### config.mk
export PLATFORM = asap7
export DESIGN_NAME = veri_bellek_denetleyici
export DESIGN_NICKNAME = d
export VERILOG_FILES = /design/src/rtl/veri_bellek_denetleyici.sv
export SDC_FILE = /design/constraint.sdc
export NUM_CORES = 1
export LEC_CHECK = 0
export BUFFER_PORTS_ARGS = -buffer_cell BUFx2_ASAP7_75t_R
export CAP_MARGIN = 15
export CORE_AREA = 1 1 24 24.2
export CORNER = TC
export CTS_CLUSTER_SIZE = 25
export DETAILED_ROUTE_END_ITERATION = 10
export DIE_AREA = 0 0 25 25.2
export GPL_TIMING_DRIVEN = 0
export PLACE_DENSITY_LB_ADDON = 0.12
export SETUP_SLACK_MARGIN = 30.0
export SYNTH_ARGS = -nofsm -noshare
export SYNTH_HDL_FRONTEND = slang
export SYNTH_SLANG_ARGS = --single-unit
### constraint.sdc
# times in ps, capacitances in fF
create_clock -name clk_i -period 482 [get_ports clk_i]
set_clock_uncertainty 5 [all_clocks]
set_input_delay 24.1 -clock clk_i [delete_from_list [all_inputs] [get_ports clk_i]]
set_output_delay 24.1 -clock clk_i [all_outputs]
set_load 2 [all_outputs]
### src/rtl/veri_bellek_denetleyici.sv
// Data-memory controller behind the BIB: posted write buffer drained over a req/ack bus,
// and blocking loads that first drain the buffer so memory sees program order.
module veri_bellek_denetleyici #(
    parameter int TAMPON_DERINLIK = 4,
    parameter int ADR_BIT         = 32
) (
    input  logic               clk_i,
    input  logic               rst_i,
    input  logic               bib_sec_i,
    input  logic [ADR_BIT-1:0] bib_adr_i,
    input  logic [31:0]        bib_veri_i,
    input  logic [3:0]         bib_veri_maske_i,
    output logic [31:0]        bib_veri_o,
    output logic               bib_durdur_o,
    output logic               bellek_istek_o,
    output logic               bellek_yaz_o,
    output logic [ADR_BIT-1:0] bellek_adr_o,
    output logic [31:0]        bellek_veri_o,
    output logic [3:0]         bellek_maske_o,
    input  logic               bellek_gecerli_i,
    input  logic [31:0]        bellek_veri_i,
    output logic               tampon_bos_o
);
    localparam int PB = $clog2(TAMPON_DERINLIK);
    localparam logic [PB:0] DOLU = (PB + 1)'(TAMPON_DERINLIK);

    typedef enum logic [1:0] {BOS, BOSALT, OKU, YANIT} durum_e;

    durum_e             durum_q;
    logic [ADR_BIT-1:0] tadr_q   [TAMPON_DERINLIK];
    logic [31:0]        tveri_q  [TAMPON_DERINLIK];
    logic [3:0]         tmaske_q [TAMPON_DERINLIK];
    logic [PB-1:0]      yaz_ptr_q, oku_ptr_q;
    logic [PB:0]        sayac_q, sayac_d;
    logic [ADR_BIT-1:0] oku_adr_q;
    logic [31:0]        okuma_q;
    logic               iptal_q;

    logic yukle, sakla, push, pop, yazma_istek, okuma_istek, okuma_ack;

    assign yukle       = bib_sec_i && (bib_veri_maske_i == 4'b0000);
    assign sakla       = bib_sec_i && (bib_veri_maske_i != 4'b0000);
    assign push        = sakla && (sayac_q != DOLU);
    // Writes are never drained while a read owns the bus, so at most one request is outstanding.
    assign yazma_istek = (sayac_q != '0) && (durum_q != OKU);
    assign okuma_istek = (durum_q == OKU);
    assign pop         = yazma_istek && bellek_gecerli_i;
    assign okuma_ack   = okuma_istek && bellek_gecerli_i;

    assign bib_durdur_o = (sakla && (sayac_q == DOLU)) || (yukle && (durum_q != YANIT));
    assign bib_veri_o   = okuma_q;
    assign tampon_bos_o = (sayac_q == '0);

    always_comb begin
        // NOTE: every combinational output gets a default first so no latch is inferred.
        bellek_istek_o = 1'b0;
        bellek_yaz_o   = 1'b0;
        bellek_adr_o   = '0;
        bellek_veri_o  = '0;
        bellek_maske_o = 4'b0000;
        if (yazma_istek) begin
            bellek_istek_o = 1'b1;
            bellek_yaz_o   = 1'b1;
            bellek_adr_o   = tadr_q[oku_ptr_q];
            bellek_veri_o  = tveri_q[oku_ptr_q];
            bellek_maske_o = tmaske_q[oku_ptr_q];
        end else if (okuma_istek) begin
            bellek_istek_o = 1'b1;
            bellek_adr_o   = oku_adr_q;
        end
    end

    always_comb begin
        sayac_d = sayac_q;
        if (push && !pop)
            sayac_d = sayac_q + 1'b1;
        else if (pop && !push)
            sayac_d = sayac_q - 1'b1;
    end

    // NOTE: buffer storage carries no reset; the pointers and count alone decide what is valid.
    always_ff @(posedge clk_i) begin
        if (push) begin
            tadr_q[yaz_ptr_q]   <= bib_adr_i;
            tveri_q[yaz_ptr_q]  <= bib_veri_i;
            tmaske_q[yaz_ptr_q] <= bib_veri_maske_i;
        end
    end

    always_ff @(posedge clk_i or negedge rst_i) begin
        if (!rst_i) begin
            yaz_ptr_q <= '0;
            oku_ptr_q <= '0;
            sayac_q   <= '0;
        end else begin
            if (push)
                yaz_ptr_q <= yaz_ptr_q + 1'b1;
            if (pop)
                oku_ptr_q <= oku_ptr_q + 1'b1;
            sayac_q <= sayac_d;
        end
    end

    // Load sequencer; the read address is captured on entry to OKU so a flush cannot move it.
    always_ff @(posedge clk_i or negedge rst_i) begin
        if (!rst_i) begin
            durum_q   <= BOS;
            oku_adr_q <= '0;
            okuma_q   <= '0;
            iptal_q   <= 1'b0;
        end else begin
            case (durum_q)
                BOS: begin
                    if (yukle) begin
                        if (sayac_q != '0) begin
                            durum_q <= BOSALT;
                        end else begin
                            durum_q   <= OKU;
                            oku_adr_q <= bib_adr_i;
                        end
                    end
                end
                BOSALT: begin
                    if (!bib_sec_i) begin
                        durum_q <= BOS;
                    end else if (sayac_d == '0) begin
                        durum_q   <= OKU;
                        oku_adr_q <= bib_adr_i;
                    end
                end
                OKU: begin
                    if (!bib_sec_i)
                        iptal_q <= 1'b1;
                    if (okuma_ack) begin
                        iptal_q <= 1'b0;
                        if (iptal_q || !bib_sec_i) begin
                            durum_q <= BOS;
                        end else begin
                            okuma_q <= bellek_veri_i;
                            durum_q <= YANIT;
                        end
                    end
                end
                YANIT: durum_q <= BOS;
                default: durum_q <= BOS;
            endcase
        end
    end
endmodule

### asap7_excerpts/config.mk
# From asap7/config.mk (excerpt)
# A value set with ?= is a default, which the design's own settings replace.
export DONT_USE_CELLS          = *x1p*_ASAP7* *xp*_ASAP7*
export DONT_USE_CELLS          += SDF* ICG*
export MIN_ROUTING_LAYER       ?= M2
export MIN_CLK_ROUTING_LAYER   ?= M4
export MAX_ROUTING_LAYER       ?= M7
### asap7_excerpts/tech.lef
# From asap7/lef/asap7_tech_1x_201209.lef (excerpt)
LAYER M1
  TYPE ROUTING ;
  DIRECTION VERTICAL ;
  PITCH 0.036 ;
  WIDTH 0.018 ;
END M1
LAYER M2
  TYPE ROUTING ;
  DIRECTION HORIZONTAL ;
  WIDTH 0.018 ;
  PITCH 0.045 0.036 ;
END M2
LAYER M3
  TYPE ROUTING ;
  DIRECTION VERTICAL ;
  PITCH 0.036 ;
  WIDTH 0.018 ;
END M3
LAYER M4
  TYPE ROUTING ;
  DIRECTION HORIZONTAL ;
  PITCH 0.048 ;
  WIDTH 0.024 ;
END M4
LAYER M5
  TYPE ROUTING ;
  DIRECTION VERTICAL ;
  PITCH 0.048 ;
  WIDTH 0.024 ;
END M5
LAYER M6
  TYPE ROUTING ;
  DIRECTION HORIZONTAL ;
  PITCH 0.064 ;
  WIDTH 0.032 ;
END M6
LAYER M7
  TYPE ROUTING ;
  DIRECTION VERTICAL ;
  PITCH 0.064 ;
  WIDTH 0.032 ;
  TYPE ROUTING ;
  DIRECTION VERTICAL ;
END M7
# From asap7/lef/asap7sc7p5t_28_R_1x_220121a.lef (excerpt)
SITE asap7sc7p5t
  CLASS CORE ;
  SIZE 0.054 BY 0.270 ;
END asap7sc7p5t
### asap7_excerpts/setRC.tcl
# From asap7/setRC.tcl (excerpt)
# kohm/um and fF/um, for estimates until the routed wires are extracted.
set_layer_rc -layer M2 -resistance 4.62311E-02 -capacitance 1.84542E-01
set_layer_rc -layer M3 -resistance 3.63251E-02 -capacitance 1.53955E-01
set_layer_rc -layer M4 -resistance 2.03083E-02 -capacitance 1.89434E-01
set_layer_rc -layer M5 -resistance 1.93005E-02 -capacitance 1.71593E-01
set_layer_rc -layer M6 -resistance 1.18619E-02 -capacitance 1.76146E-01
set_layer_rc -layer M7 -resistance 1.25311E-02 -capacitance 1.47030E-01
set_wire_rc -signal -resistance 3.23151E-02 -capacitance 1.73323E-01
set_wire_rc -clock -resistance 5.13971E-02 -capacitance 1.44549E-01
### asap7_excerpts/cells.lib
/* Excerpt of the cell library that the flow read, with its values unchanged. It holds, for a
   selection of cell families, the type with the most total area after synthesis of run 1. It also
   covers part of the worst setup path after layout of run 1. Some of that path's arcs have their
   delay table, with only the index points near the path's slews and loads. The other tables are
   samples, cut to their first index points. All files have the units and conditions of the first.
   Everything else is left out. */
/* asap7/lib/NLDM/asap7sc7p5t_AO_RVT_TT_nldm_211120.lib.gz */
library (asap7sc7p5t_AO_RVT_TT_nldm_211120) {
  delay_model : table_lookup;
  capacitive_load_unit (1,ff);
  leakage_power_unit : "1pW";
  time_unit : "1ps";
  voltage_unit : "1V";
  nom_temperature : 25;
  nom_voltage : 0.7;
  operating_conditions (PVT_0P7V_25C) {
    process : 1;
    temperature : 25;
    voltage : 0.7;
  }
  cell (AO21x1_ASAP7_75t_R) {
    area : 0.08748;
    leakage_power () {
      value : 121.333;
    }
    pin (Y) {
      direction : output;
      function : "(A1 * A2) + (B)";
    }
    pin (A1) {
      direction : input;
      capacitance : 0.556025;
    }
    pin (A2) {
      direction : input;
      capacitance : 0.57002;
    }
    pin (B) {
      direction : input;
      capacitance : 0.570737;
    }
  }
}
/* asap7/lib/NLDM/asap7sc7p5t_INVBUF_RVT_TT_nldm_220122.lib.gz */
library (asap7sc7p5t_INVBUF_RVT_TT_nldm_211120) {
  lu_table_template (delay_template_7x7_x1) {
    variable_1 : input_net_transition;
    variable_2 : total_output_net_capacitance;
  }
  cell (BUFx2_ASAP7_75t_R) {
    area : 0.0729;
    pin (Y) {
      direction : output;
      function : "A";
      timing () {
        related_pin : "A";
        timing_sense : positive_unate;
        timing_type : combinational;
        cell_fall (delay_template_7x7_x1) {
          index_1 ("10, 20, 40, 80");
          index_2 ("1.44, 2.88, 5.76, 11.52, 23.04");
          values ( \
            "20.1543, 23.2247, 28.4881, 38.1668, 57.0363", \
            "23.8343, 26.8191, 32.0155, 41.7962, 60.6564", \
            "30.2713, 33.4216, 38.7057, 48.4234, 67.1997", \
            "39.1506, 42.5447, 48.1008, 57.9234, 76.8625" \
          );
        }
      }
    }
    pin (A) {
      direction : input;
      capacitance : 0.534279;
    }
  }
}
/* asap7/lib/NLDM/asap7sc7p5t_OA_RVT_TT_nldm_211120.lib.gz */
library (asap7sc7p5t_OA_RVT_TT_nldm_211120) {
  lu_table_template (delay_template_7x7_x1) {
    variable_1 : input_net_transition;
    variable_2 : total_output_net_capacitance;
  }
  cell (OA211x2_ASAP7_75t_R) {
    area : 0.11664;
    pin (Y) {
      direction : output;
      function : "(A1 * B * C) + (A2 * B * C)";
      timing () {
        related_pin : "A1";
        timing_sense : positive_unate;
        timing_type : combinational;
        cell_fall (delay_template_7x7_x1) {
          index_1 ("20, 40");
          index_2 ("1.44, 2.88, 5.76");
          values ( \
            "35.2463, 39.199, 45.577", \
            "40.2139, 44.1153, 50.442" \
          );
        }
      }
    }
    pin (A1) {
      direction : input;
      capacitance : 0.488092;
    }
    pin (A2) {
      direction : input;
      capacitance : 0.516908;
    }
    pin (B) {
      direction : input;
      capacitance : 0.393812;
    }
    pin (C) {
      direction : input;
      capacitance : 0.404454;
    }
  }
  cell (OA21x2_ASAP7_75t_R) {
    area : 0.10206;
    pin (Y) {
      direction : output;
      function : "(A1 * B) + (A2 * B)";
      timing () {
        related_pin : "A1";
        timing_sense : positive_unate;
        timing_type : combinational;
        cell_fall (delay_template_7x7_x1) {
          index_1 ("5, 10, 20");
          index_2 ("1.44, 2.88");
          values ( \
            "23.8591, 27.3456", \
            "25.1168, 28.5936", \
            "27.6404, 31.1131" \
          );
        }
      }
    }
    pin (A1) {
      direction : input;
      capacitance : 0.554684;
    }
    pin (A2) {
      direction : input;
      capacitance : 0.584891;
    }
    pin (B) {
      direction : input;
      capacitance : 0.572654;
    }
  }
}
/* asap7/lib/NLDM/asap7sc7p5t_SEQ_RVT_TT_nldm_220123.lib */
library (asap7sc7p5t_SEQ_RVT_TT_nldm_220123) {
  lu_table_template (delay_template_7x7) {
    variable_1 : input_net_transition;
    variable_2 : total_output_net_capacitance;
  }
  power_lut_template (passive_power_template_7x1) {
    variable_1 : input_transition_time;
  }
  cell (DFFASRHQNx1_ASAP7_75t_R) {
    area : 0.37908;
    pin (QN) {
      direction : output;
      function : "IQN";
      timing () {
        related_pin : "CLK";
        timing_sense : non_unate;
        timing_type : rising_edge;
        cell_fall (delay_template_7x7) {
          index_1 ("10, 20");
          index_2 ("0.72, 1.44, 2.88");
          values ( \
            "54.0278, 59.8579, 68.9454", \
            "57.3852, 63.2169, 72.3062" \
          );
        }
      }
    }
    pin (CLK) {
      direction : input;
      capacitance : 0.462899;
    }
    pin (D) {
      direction : input;
      capacitance : 0.561679;
    }
    pin (RESETN) {
      direction : input;
      capacitance : 0.73979;
    }
    pin (SETN) {
      direction : input;
      capacitance : 1.07945;
    }
    ff (IQN,IQNN) {
      clear : "!SETN";
      clocked_on : "CLK";
      next_state : "!D";
      preset : "!RESETN";
    }
  }
  cell (DFFHQNx1_ASAP7_75t_R) {
    area : 0.2916;
    leakage_power () {
      value : 229.737;
    }
    pin (QN) {
      direction : output;
      function : "IQN";
    }
    pin (CLK) {
      direction : input;
      capacitance : 0.474736;
      internal_power () {
        when : "(!D * !QN)";
        fall_power (passive_power_template_7x1) {
          index_1 ("5, 10");
          values ( \
            "0.573837, 0.570405" \
          );
        }
      }
    }
    pin (D) {
      direction : input;
      capacitance : 0.558822;
    }
    ff (IQN,IQNN) {
      clocked_on : "CLK";
      next_state : "!D";
    }
  }
}
/* asap7/lib/NLDM/asap7sc7p5t_SIMPLE_RVT_TT_nldm_211120.lib.gz */
library (asap7sc7p5t_SIMPLE_RVT_TT_nldm_211120) {
  cell (NOR2x1_ASAP7_75t_R) {
    area : 0.08748;
    leakage_power () {
      value : 82.0628;
    }
    pin (Y) {
      direction : output;
      function : "(!A * !B)";
    }
    pin (A) {
      direction : input;
      capacitance : 1.00136;
    }
    pin (B) {
      direction : input;
      capacitance : 1.01718;
    }
  }
}
==> The excerpt's cells in the synthesized netlist of run 1 <==
{ "synth_cell_usage": {"columns": ["cell_type", "count", "area_um2"], "rows": [
  ["DFFHQNx1", 272, 79.315],
  ["AO21x1", 340, 29.743],
  ["DFFASRHQNx1", 74, 28.052],
  ["NOR2x1", 272, 23.795],
  ["OA211x2", 141, 16.446],
  ["BUFx2", 150, 10.935],
  ["OA21x2", 42, 4.287],
  ["types not in the excerpt (22)", 661, 53.844],
  ["all cells", 1952, 246.417]
]} }

==> Cell delays on the worst setup path of the routed design of run 1 <==
Loads are pin plus wire capacitance. Wire resistance can move a delay away from a plain table lookup.
{ "layout_launch": {"kind": "register to output", "launch_clock_arrival_ps": 90.3} }
{ "layout_arcs": {"columns": ["cell_type", "arc", "edges", "input_wire_delay_ps", "input_transition_ps", "fanout", "load_fF", "cell_delay_ps", "t_out_ps"], "rows": [
  ["DFFASRHQNx1", "CLK to QN", "rise to fall", 0.0, 16.8, 1, 0.62, 55.4, 145.8],
  ["BUFx2", "A to Y", "fall to fall", 0.0, 19.8, 8, 6.99, 33.3, 179.1],
  ["BUFx2", "A to Y", "fall to fall", 1.9, 30.4, 10, 10.82, 42.9, 223.8],
  ["BUFx2", "A to Y", "fall to fall", 2.3, 44.6, 10, 10.93, 47.4, 273.5],
  ["BUFx2", "A to Y", "fall to fall", 2.0, 44.9, 10, 8.51, 43.2, 318.7],
  ["OA211x2", "A1 to Y", "fall to fall", 1.9, 36.9, 1, 0.77, 37.6, 358.2],
  ["OA21x2", "A1 to Y", "fall to fall", 0.1, 13.1, 1, 1.96, 27.0, 385.3],
  ["BUFx2", "A to Y", "fall to fall", 0.4, 13.4, 1, 2.21, 22.9, 408.6]
]} }
{ "layout_path_end": {"arrival_ps": 408.8, "required_ps": 452.9, "path_slack_ps": 44.1} }

==> out/results.ini, run 1 <==
[outcome]
outcome=finished, final reports clean

[timing]
setup_slack_ps=44.1
timing.fmax_mhz=2280
post-route-period-util=0.909
slew_viol_final=0
tns_ps=0
hold_viol_final=0
finalSetupViolations=0
worst_pin_slew_ps=116
rsz0062_at_grt=no
maxSlewHeadroom=0.636
fin_crit_ps=438

[worst_setup_path]
path_class=register to output pin
cp-end-kind=output pin
cp.required_ps=453
critPathMaxFanout=10
critPathArrivalTime_ps=409
critPathLaunchType=register

[routing]
vias_per_cell=7.30
routed_wl_microns=6930
vias=20799
ant_nets=0
drt_iter0_drc=436
wl_per_cell_microns=2.43
route.detailed.drc=0
drt_pass1_iterations=4

[cts]
cts_tree=built
clkTransAtPathRegs_ps=17
cts_max_path_buffers=3
cts-root-buf=BUFx8
cts-buffers-inserted=21
postCtsSetupRepairBufs=0
clock_sinks=346
htree_num_levels=1
clk_latency_ps=93

[logic_synthesis]
ys.flop_type=DFFHQNx1
synthAdderAreaFrac=0
synth_comb_area_leader=simple AND/OR/NAND/NOR gates
netlist_area_sq_um=246
yosysTopAreaCell=DFFHQNx1
synth_compound_area_frac=0.237
synth_async_sr_flop_share=0.214
syn_inst=1952
synth.avg_cell_area_sq_um=0.126
synth.top_cell.area_share=0.322
ys_seq_area_frac=0.436
synth_area_leaders=DFFHQNx1 (32%), AO21x1 (12%), DFFASRHQNx1 (11%)
ys_warn_count=1
synth_seq_cells=346
yosysUniqueCellTypes=29
yosys.area_share.simple=0.241
synth-xor-area-share=0.00391

[floorplanning]
io_pins=208
chipHeight_microns=25.2
dieArea_sq_um=630
rows=85
dieWidth_microns=25
core_sq_um=527
start_util=0.468

[finish]
drive_gt1_frac=0.417
antenna_cells=0
finalNetCount=2771
layout.cells.non_filler=2851
syn2layout_area_growth_pct=25.3

[pwr]
ir_worst_vdd_mv=4.10
p_leak_nw=250
powerDensity_nw_per_um2=17500

[grt]
grt_usage=0.130
overflow=0
grt_pass1_wl_microns=10400
grt_pass1_vias=19336
grt_max_degree=32

[job]
drv_cap=0

[place]
post-place-ws_ps=94.4
placed_cells_incl_taps=2403
place_hpwl_microns=4580
io_buffers=206
finalWeightedCongestion=0.578

[worst_hold_path]
min_path_type=primary input to async pin

critical path: stages (launching register included):
cell and delay (ps):
DFFASRHQNx1 55, BUFx2 33, BUFx2 43, BUFx2 47, BUFx2 43, OA211x2 38
OA21x2 27, BUFx2 23
through the flow:
stage	hold slack, ps	power [W]	area (sq um)	util
2_1_floorplan	-2.06	0.00399	250	-
3_3_place_gp	43.6	0.00456	270	0.512
3_5_place_dp	29.0	0.00458	270	0.513
4_1_cts	0.562	0.00540	309	0.586
5_1_grt	0.699	0.00559	309	0.586
6_report	3.76	0.00542	309	0.586
sequential cells by signal, summed over array words and instances (netlist names):
register and cells:
bib_veri_o 32, durum_q 2, iptal_q 1, oku_adr_q 32, oku_ptr_q 2, sayac_q 3, tadr_q 128, tmaske_q 16
tveri_q 128, yaz_ptr_q 2
cells in the final DEF, fill, tap and decap left out, drive strengths merged, types with 68 or more instances in the layout:
cell,count
BUF,815
AO21,340
NOR2,272
DFFHQN,272
INV,184
NAND2,173
OA211,141
DFFASRHQN,74
TIEHI,74
OR3,68
timing repair:
| action | 4_1_cts | 5_1_grt |
|---|---|---|
| endpoints found under the hold margin | 413 | 1 |
| hold buffers | 410 | 1 |
| resized for setup | 1 | 6 |
| setup endpoints to repair | 9 | 39 |
| pin swaps | 0 | 0 |
routing by layer:
metal,global-route usage,up-vias,wire (microns)
M5,0.0229,0,182
M3,0.279,1345,3500
M4,0.0230,175,658
M1,-,7861,-
M6,0,0,0
M2,0.303,11418,2580
M7,0,-,0
kinds of logic after synthesis:
kind of cell / Yosys count
compound gates: 590
xor+xnor: 6
buf+inv: 344
flops: 346
other cells: 1
simple gates: 665
final cells by class:
class	count	area, sq um
Timing Repair Buffer	619	45.6
Sequential cell	346	107
Multi-Input combinational cell	1261	119
Clock inverter	3	0.569
Tie cell	74	3.24
Fill cell	2871	218
Buffer	162	12.5
Clock buffer	34	7.89
Tap cell	170	4.96
Inverter	182	8.03
synth_stat cells (2+ instances only):
| cell | n |
|---|---|
| AND2x2 | 41 |
| AND3x1 | 8 |
| AND3x2 | 29 |
| AND4x1 | 2 |
| AO21x1 | 340 |
| AO32x1 | 32 |
| AOI21x1 | 2 |
| BUFx2 | 150 |
| BUFx3 | 7 |
| BUFx6f | 4 |
| DFFASRHQNx1 | 74 |
| DFFHQNx1 | 272 |
| INVx1 | 181 |
| NAND2x1 | 173 |
| NOR2x1 | 272 |
| OA211x2 | 141 |
| OA21x2 | 42 |
| OAI21x1 | 33 |
| OR2x2 | 33 |
| OR3x1 | 68 |
| OR4x1 | 31 |
| OR4x2 | 5 |
| XNOR2x2 | 6 |
power by group:
| part | leakage, nW | internal [W] | switching, W | total [W] |
|---|---|---|---|---|
| Sequential | 75.6 | 0.00161 | 0.000327 | 0.00193 |
| Combinational | 162 | 0.00149 | 0.00135 | 0.00284 |
| Clock | 12.3 | 0.000339 | 0.000309 | 0.000648 |
path summary, 6_finish.rpt:
kind	from	to	slack [ps]	cells after the start
max in group asynchronous	rst_i	oku_adr_q[15]$_DFFE_PN0P_	377	6
hold reg to reg	tveri_q[3][15]$_DFFE_PP_	tveri_q[3][15]$_DFFE_PP_	60	2
min in group clk_i	bib_veri_i[15]	tveri_q[1][15]$_DFFE_PP_	5	5
setup reg to reg	sayac_q[0]$_DFF_PN0_	tadr_q[2][22]$_DFFE_PP_	71	9
hold / removal	rst_i	bib_veri_o[25]$_DFFE_PN0P_	4	5
setup / recovery	oku_ptr_q[1]$_DFFE_PN0P_	bellek_maske_o[3]	44	7
No activity file was read; power rests on OpenSTA's default activity.
==> run 2: changes to the inputs <==
==> constraint.sdc (replaced) <==
# times in ps, capacitances in fF
create_clock -name clk_i -period 482 [get_ports clk_i]
set_clock_uncertainty 5 [all_clocks]
set_input_delay 72.3 -clock clk_i [delete_from_list [all_inputs] [get_ports clk_i]]
set_output_delay 72.3 -clock clk_i [all_outputs]
set_load 2 [all_outputs]
==> run 2 against run 1 <==
  * Sequential share of layout area increased by 2.9 points
  * Sequential power about the same
  * Clock-buffer cell count did not move
  * Clock power hardly changed
  * Maximum frequency decreased by 0.29%
  * First-iteration DRC count is 1.8% lower
==> out/results.ini, run 2 (same netlist as run 1, synthesis figures left out) <==
[grt]
overflow=0  ; unchanged
grt_pass1_vias=17482  ; was 19336
grt_pass1_wl_microns=9680  ; was 10400 microns
use_m4=0.0241  ; was 0.0230
grt_usage=0.121  ; was 0.130
grtUsagem2=0.290  ; was 0.303
grt.busiest_layer=M2  ; unchanged
grt_max_degree=32  ; unchanged
grt.m3_usage=0.250  ; was 0.279

[floorplanning]
chipHeight_microns=25.2  ; unchanged
start_util=0.468  ; unchanged
io_pins=208  ; unchanged
core_sq_um=527  ; unchanged
rows=85  ; unchanged
dieWidth_microns=25  ; unchanged
dieArea_sq_um=630  ; unchanged

[place]
place_hpwl_microns=4580  ; unchanged
io_buffers=206  ; unchanged
finalWeightedCongestion=0.578  ; unchanged
placed_area_sq_um=270  ; unchanged
placed_cells_incl_taps=2403  ; unchanged

[pwr]
switching_share=0.367  ; was 0.366
pwr-share-comb=0.509  ; was 0.524
ir_worst_vdd_mv=4.14  ; was 4.10 mV
switchingPower_w=0.00193  ; was 0.00198 W
intPower_w=0.00332  ; was 0.00344 W
p_leak_nw=228  ; was 250 nW
clkPwrFrac=0.123  ; was 0.120
pwr-share-seq=0.368  ; was 0.357
powerDensity_nw_per_um2=18400  ; was 17500 nW/um^2

[worst_setup_path]
rr_endpoint=tadr_q[0][17]$_DFFE_PP_  ; was tadr_q[2][22]$_DFFE_PP_
cp.required_ps=405  ; was 453 ps
path_cells=BUFx3 > BUFx2 > BUFx2 > AO21x1 > AO32x1 > BUFx2  ; was BUFx2 > BUFx2 > BUFx2 > BUFx2 > OA211x2 > OA21x2 > BUFx2
cp-end-kind=output pin  ; unchanged
crit-reg2reg-launch=sayac_q[0]$_DFF_PN0_  ; unchanged
critPathLaunchType=register  ; unchanged
critPathArrivalTime_ps=362  ; was 409 ps
critPathMaxFanout=10  ; unchanged
path_class=register to output pin  ; unchanged
slowest_stage=DFFASRHQNx1  ; unchanged
cpMostUsedCell=BUFx2  ; unchanged
cpPeakStageDelay_ps=76  ; was 55 ps
ff2ff_setup_slack_ps=81  ; was 71 ps
reg2reg_depth=8  ; was 9

[timing]
rsz0062_at_grt=yes  ; was no
worst_pin_slew_ps=95.2  ; was 116 ps
fin_crit_ps=439  ; was 438 ps
tns_ps=0  ; unchanged
finalSetupViolations=0  ; unchanged
hold_viol_final=0  ; unchanged
slew_viol_final=0  ; unchanged
timing.fmax_mhz=2280  ; about the same
maxSlewHeadroom=0.702  ; was 0.636
hold-worst-slack_ps=4.21  ; was 3.76 ps
post-route-period-util=0.911  ; was 0.909

[routing]
drt_iter0_drc=428  ; was 436
routed_wl_microns=6490  ; was 6930 microns
vias=19142  ; was 20799
vias_per_cell=7.61  ; was 7.30
drt_pass1_iterations=6  ; was 4
wl_per_cell_microns=2.58  ; was 2.43 microns
route.detailed.drc=0  ; unchanged
ant_nets=0  ; unchanged

[finish]
stdcell_area_sq_um=285  ; was 309 sq um
mostFrequentLayoutCells=BUFx2 (406), AO21x1 (340), NOR2x1 (272), DFFHQNx1 (272), INVx1 (178)  ; was BUFx2 (768), AO21x1 (340), NOR2x1 (272), DFFHQNx1 (272), INVx1 (179)
antenna_cells=0  ; unchanged
multi_input_area_sq_um=119  ; about the same
post-route-util=0.542  ; was 0.586
seq_area_sq_um=107  ; unchanged
layout.cells.non_filler=2516  ; was 2851
drive_gt1_frac=0.335  ; was 0.417
finalNetCount=2436  ; was 2771
top_regs=tadr_q: 128 flops, tveri_q: 128 flops  ; unchanged
syn2layout_area_growth_pct=15.8  ; was 25.3%
n_fill_cell=2880  ; was 2871
final_common_cell=BUFx2  ; unchanged

[cts]
clk_latency_ps=92  ; was 93 ps
cts_tree=built  ; unchanged
cts_max_path_buffers=3  ; unchanged
clkTransAtPathRegs_ps=19  ; was 17 ps
htree_num_levels=1  ; unchanged
cts-root-buf=BUFx8  ; unchanged
clock_sinks=346  ; unchanged
cts-buffers-inserted=21  ; unchanged

[outcome]
outcome=finished, final reports clean  ; unchanged

[worst_hold_path]
hold_path_end=iptal_q$_DFFE_PN0P_
min_path_type=primary input to register  ; was primary input to async pin
timing.hold.worst_path_depth=3
min_from=bib_sec_i

[job]
drv_cap=0  ; unchanged

run 2: cell count changes in the layout (fill, tap and decap cells not counted), sizes merged:
cell	change
BUF	-335
run 2: layout make-up:
class | count | area share
plain buffers | 162 | 0.0458
clock buffers | 34 | 0.0276
clock inverters | 3 | 0.00199
inverters | 182 | 0.0283
multi-input cells | 1261 | 0.417
flip-flops and latches | 346 | 0.376
well taps | 170 | 0.0174
tie cells | 74 | 0.0113
repair buffers | 284 | 0.0745
run 2: critical path, delay by kind of cell (launching register included):
family                 cells  cell delay (ps)
flip-flops                 1               76
buffers and inverters      4              127
AO/OA/AOI/OAI              2               64
run 2: layer usage:
| metal | part of all wire | wire [microns] |
|---|---|---|
| M7 | 0 | 0 |
| M6 | 0 | 0 |
| M4 | 0.092 | 597 |
| M5 | 0.029 | 185 |
| M3 | 0.49 | 3200 |
| M2 | 0.39 | 2500 |
run 2: repair_timing:
action,in CTS,in global routing
setup buffers,3,0
hold buffers,64,9
pin swaps,0,1
endpoints found under the setup margin,69,66
gates resized for setup,29,17
endpoints found under the hold margin,119,17
run 2: per-stage QoR:
stage	power, W	setup WS [ps]
after global placement	0.00456	64.3
after detailed placement	0.00458	63.0
final	0.00525	42.8
after global routing	0.00543	29.4
after floorplan	0.00399	126
after CTS	0.00525	29.7
run 2: power groups by stage:
stage / registers [W] / clock network [W] / logic [W]
after detailed placement: 0.00196 / 0 / 0.00262
after global placement: 0.00195 / 0 / 0.00261
after global routing: 0.00195 / 0.000677 / 0.00280
final: 0.00193 / 0.000647 / 0.00267
after floorplan: 0.00192 / 0 / 0.00206
after CTS: 0.00193 / 0.000652 / 0.00267
run 2: how the worst max path moves through the flow:
stage / start / end / slack (ps)
2_1_floorplan: bib_veri_maske_i[1] / oku_adr_q[10]$_DFFE_PN0P_ / 126
3_3_place_gp: bib_veri_maske_i[1] / oku_adr_q[22]$_DFFE_PN0P_ / 64
3_5_place_dp: bib_veri_maske_i[1] / oku_adr_q[22]$_DFFE_PN0P_ / 63
4_1_cts: oku_ptr_q[1]$_DFFE_PN0P_ / bellek_veri_o[5] / 30
5_1_grt: durum_q[1]$_DFFE_PN0P_ / bellek_veri_o[23] / 29
6_report: oku_ptr_q[0]$_DFFE_PN0P_ / bellek_adr_o[19] / 43
==> run 3: changes to the inputs <==
--- a/config.mk
+++ b/config.mk
@@ -7,11 +7,13 @@
 export LEC_CHECK = 0
 export BUFFER_PORTS_ARGS = -buffer_cell BUFx2_ASAP7_75t_R
 export CAP_MARGIN = 15
-export CORE_AREA = 1 1 24 24.2
+export CELL_PAD_IN_SITES_DETAIL_PLACEMENT = 2
+export CELL_PAD_IN_SITES_GLOBAL_PLACEMENT = 2
+export CORE_AREA = 1 1 25.4 25.6
 export CORNER = TC
 export CTS_CLUSTER_SIZE = 25
 export DETAILED_ROUTE_END_ITERATION = 10
-export DIE_AREA = 0 0 25 25.2
+export DIE_AREA = 0 0 26.4 26.6
 export GPL_TIMING_DRIVEN = 0
 export PLACE_DENSITY_LB_ADDON = 0.12
 export SETUP_SLACK_MARGIN = 30.0
==> run 3 against run 2 <==
  * Final area grew 1.1%
  * Largest cell class unchanged
  * Core utilization shrank 5.4 points
  * Non-clock buffer count grew 20
  * Sequential cell count is the same
==> out/results.ini, run 3 (same netlist as run 1, synthesis figures left out) <==
[outcome]
outcome=finished, final reports clean  ; unchanged

[grt]
grt_max_degree=39  ; was 32
grt_pass1_vias=18889  ; was 17482
overflow=0  ; unchanged
grt_usage=0.124  ; was 0.121
grt_pass1_wl_microns=11000  ; was 9680 microns

[routing]
wl_per_cell_microns=2.90  ; was 2.58 microns
route.detailed.drc=0  ; unchanged
vias_per_cell=7.53  ; was 7.61
vias=19186  ; was 19142
drt_iter0_drc=426  ; was 428
ant_nets=0  ; unchanged
drt_pass1_iterations=4  ; was 6
routed_wl_microns=7380  ; was 6490 microns

[worst_setup_path]
reg2reg_depth=8  ; unchanged
critPathMaxFanout=10  ; unchanged
cp-end-kind=output pin  ; unchanged
path_cells=BUFx3 > BUFx6f > BUFx3 > BUFx3 > OA211x2 > OA21x2 > BUFx2  ; was BUFx3 > BUFx2 > BUFx2 > AO21x1 > AO32x1 > BUFx2
crit-reg2reg-launch=sayac_q[0]$_DFF_PN0_  ; unchanged
critPathLaunchType=register  ; unchanged
rr_endpoint=oku_adr_q[19]$_DFFE_PN0P_  ; was tadr_q[0][17]$_DFFE_PP_
startpoint=oku_ptr_q[1]$_DFFE_PN0P_  ; was oku_ptr_q[0]$_DFFE_PN0P_
critPathArrivalTime_ps=362  ; about the same
ff2ff_setup_slack_ps=80  ; was 81 ps
cpMostUsedCell=BUFx3  ; was BUFx2
cpPeakStageDelay_ps=57  ; was 76 ps
crit_family=buffers and inverters  ; unchanged
slowest_stage=DFFASRHQNx1  ; unchanged
cp.required_ps=405  ; about the same
path_buf_inv=5  ; was 4
path_class=register to output pin  ; unchanged

[finish]
final_common_cell=BUFx2  ; unchanged
mostFrequentLayoutCells=BUFx2 (414), AO21x1 (340), NOR2x1 (272), DFFHQNx1 (272), INVx1 (178)  ; was BUFx2 (406), AO21x1 (340), NOR2x1 (272), DFFHQNx1 (272), INVx1 (178)
n_fill_cell=4009  ; was 2880
seq_area_sq_um=107  ; unchanged
finalNetCount=2456  ; was 2436
top_regs=tadr_q: 128 flops, tveri_q: 128 flops  ; unchanged
antenna_cells=0  ; unchanged
stdcell_area_sq_um=288  ; was 285 sq um
syn2layout_area_growth_pct=17.0  ; was 15.8%
multi_input_area_sq_um=119  ; about the same
drive_gt1_frac=0.341  ; was 0.335

[floorplanning]
rows=90  ; was 85
dieArea_sq_um=702  ; was 630 sq um
io_pins=208  ; unchanged
dieWidth_microns=26.4  ; was 25 microns
start_util=0.416  ; was 0.468
core_sq_um=592  ; was 527 sq um
chipHeight_microns=26.6  ; was 25.2 microns

[place]
place_hpwl_microns=5070  ; was 4580 microns
finalWeightedCongestion=0.577  ; was 0.578
io_buffers=206  ; unchanged
placed_area_sq_um=271  ; was 270 sq um

[timing]
fin_crit_ps=440  ; was 439 ps
post-route-period-util=0.912  ; was 0.911
tns_ps=0  ; unchanged
timing.fmax_mhz=2280  ; about the same
rsz0062_at_grt=yes  ; unchanged
hold_viol_final=0  ; unchanged
slew_viol_final=0  ; unchanged
finalSetupViolations=0  ; unchanged
hold-worst-slack_ps=5.71  ; was 4.21 ps
worst_pin_slew_ps=80.4  ; was 95.2 ps
maxSlewHeadroom=0.749  ; was 0.702

[worst_hold_path]
min_path_type=primary input to register  ; unchanged
hold_path_end=tadr_q[2][25]$_DFFE_PP_  ; was iptal_q$_DFFE_PN0P_
timing.hold.worst_path_depth=2  ; was 3
min_from=bib_adr_i[25]  ; was bib_sec_i

[cts]
clock_sinks=346  ; unchanged
clkTransAtPathRegs_ps=18  ; was 19 ps
cts-root-buf=BUFx8  ; unchanged
clk_latency_ps=95  ; was 92 ps
cts-buffers-inserted=21  ; unchanged
htree_num_levels=1  ; unchanged
cts_tree=built  ; unchanged
cts_max_path_buffers=3  ; unchanged

[job]
drv_cap=0  ; unchanged

[pwr]
power_w=0.00537  ; was 0.00525 W
powerDensity_nw_per_um2=18600  ; was 18400 nW/um^2
p_leak_nw=232  ; was 228 nW
ir_worst_vdd_mv=4.78  ; was 4.14 mV

==> run 3: cell types whose count changed in the layout (fill, tap and decap cells not counted), moves of 2 or more <==
cell     before  now
BUFx2       406  414
BUFx24        1    6
BUFx4f        6    9
BUFx16f      20   18
BUFx3        34   36
BUFx6f        7    9
INVx3         3    5
INVx5         0    2
==> run 3: worst max path at each step <==
| stage | cells after the start | slack, ps | to |
|---|---|---|---|
| floorplan | 8 | 126 | oku_adr_q[10]$_DFFE_PN0P_ |
| global placement | 9 | 63 | tadr_q[1][24]$_DFFE_PP_ |
| detailed placement | 9 | 61 | oku_adr_q[12]$_DFFE_PN0P_ |
| CTS | 7 | 30 | bellek_adr_o[20] |
| global route | 7 | 29 | bellek_adr_o[6] |
| finish | 7 | 42 | bellek_veri_o[30] |
==> run 3: worst reg2reg max path, stage by stage, from the launching register on <==
cell and delay [ps]:
DFFASRHQNx1 81, NAND3x1 23, BUFx3 29, OA211x2 47
OR4x1 45, AOI21x1 39, BUFx3 43, OA211x2 38
AND3x2 28
==> run 3: repair_timing <==
action                                 4_1_cts  5_1_grt
hold buffers                                84        9
endpoints found under the hold margin      202       19
setup endpoints to repair                   69       65
pin swaps                                    1        0
cloned                                       0        0
setup buffers                                3        0
gates resized for setup                     37       23
==> run 3: metrics by stage <==
stage | utilization | setup slack (ps) | instances
finish | 0.487 | 42.4 | 2547
global route | 0.487 | 29.1 | 2547
CTS | 0.485 | 29.7 | 2538
detailed placement | 0.458 | 60.9 | 2413
global placement | 0.456 | 63.4 | 2411
floorplan | - | 126 | 2025
==> run 3: power by group <==
| group | internal (W) | switching (W) |
|---|---|---|
| combinational | 0.00139 | 0.00133 |
| sequential | 0.00161 | 0.000329 |
| clock | 0.000384 | 0.000322 |
| total | 0.00338 | 0.00199 |
==> run 3: final cells by class <==
type / count / area share
sequential: 346 / 0.372
tie: 74 / 0.0112
buffer: 162 / 0.0464
clock inverter: 8 / 0.00263
multi-input combinational: 1261 / 0.412
clock buffer: 30 / 0.0296
timing repair buffer: 304 / 0.0796
tap: 180 / 0.0182
inverter: 182 / 0.0281
==> run 3: per-layer routing <==
metal	wire (microns)	vias to the layer above	track usage
M5	173	2	0.0219
M7	0	-	0
M2	2880	10918	0.276
M4	443	171	0.0175
M6	0	0	0
M1	-	7232	-
M3	3880	863	0.280
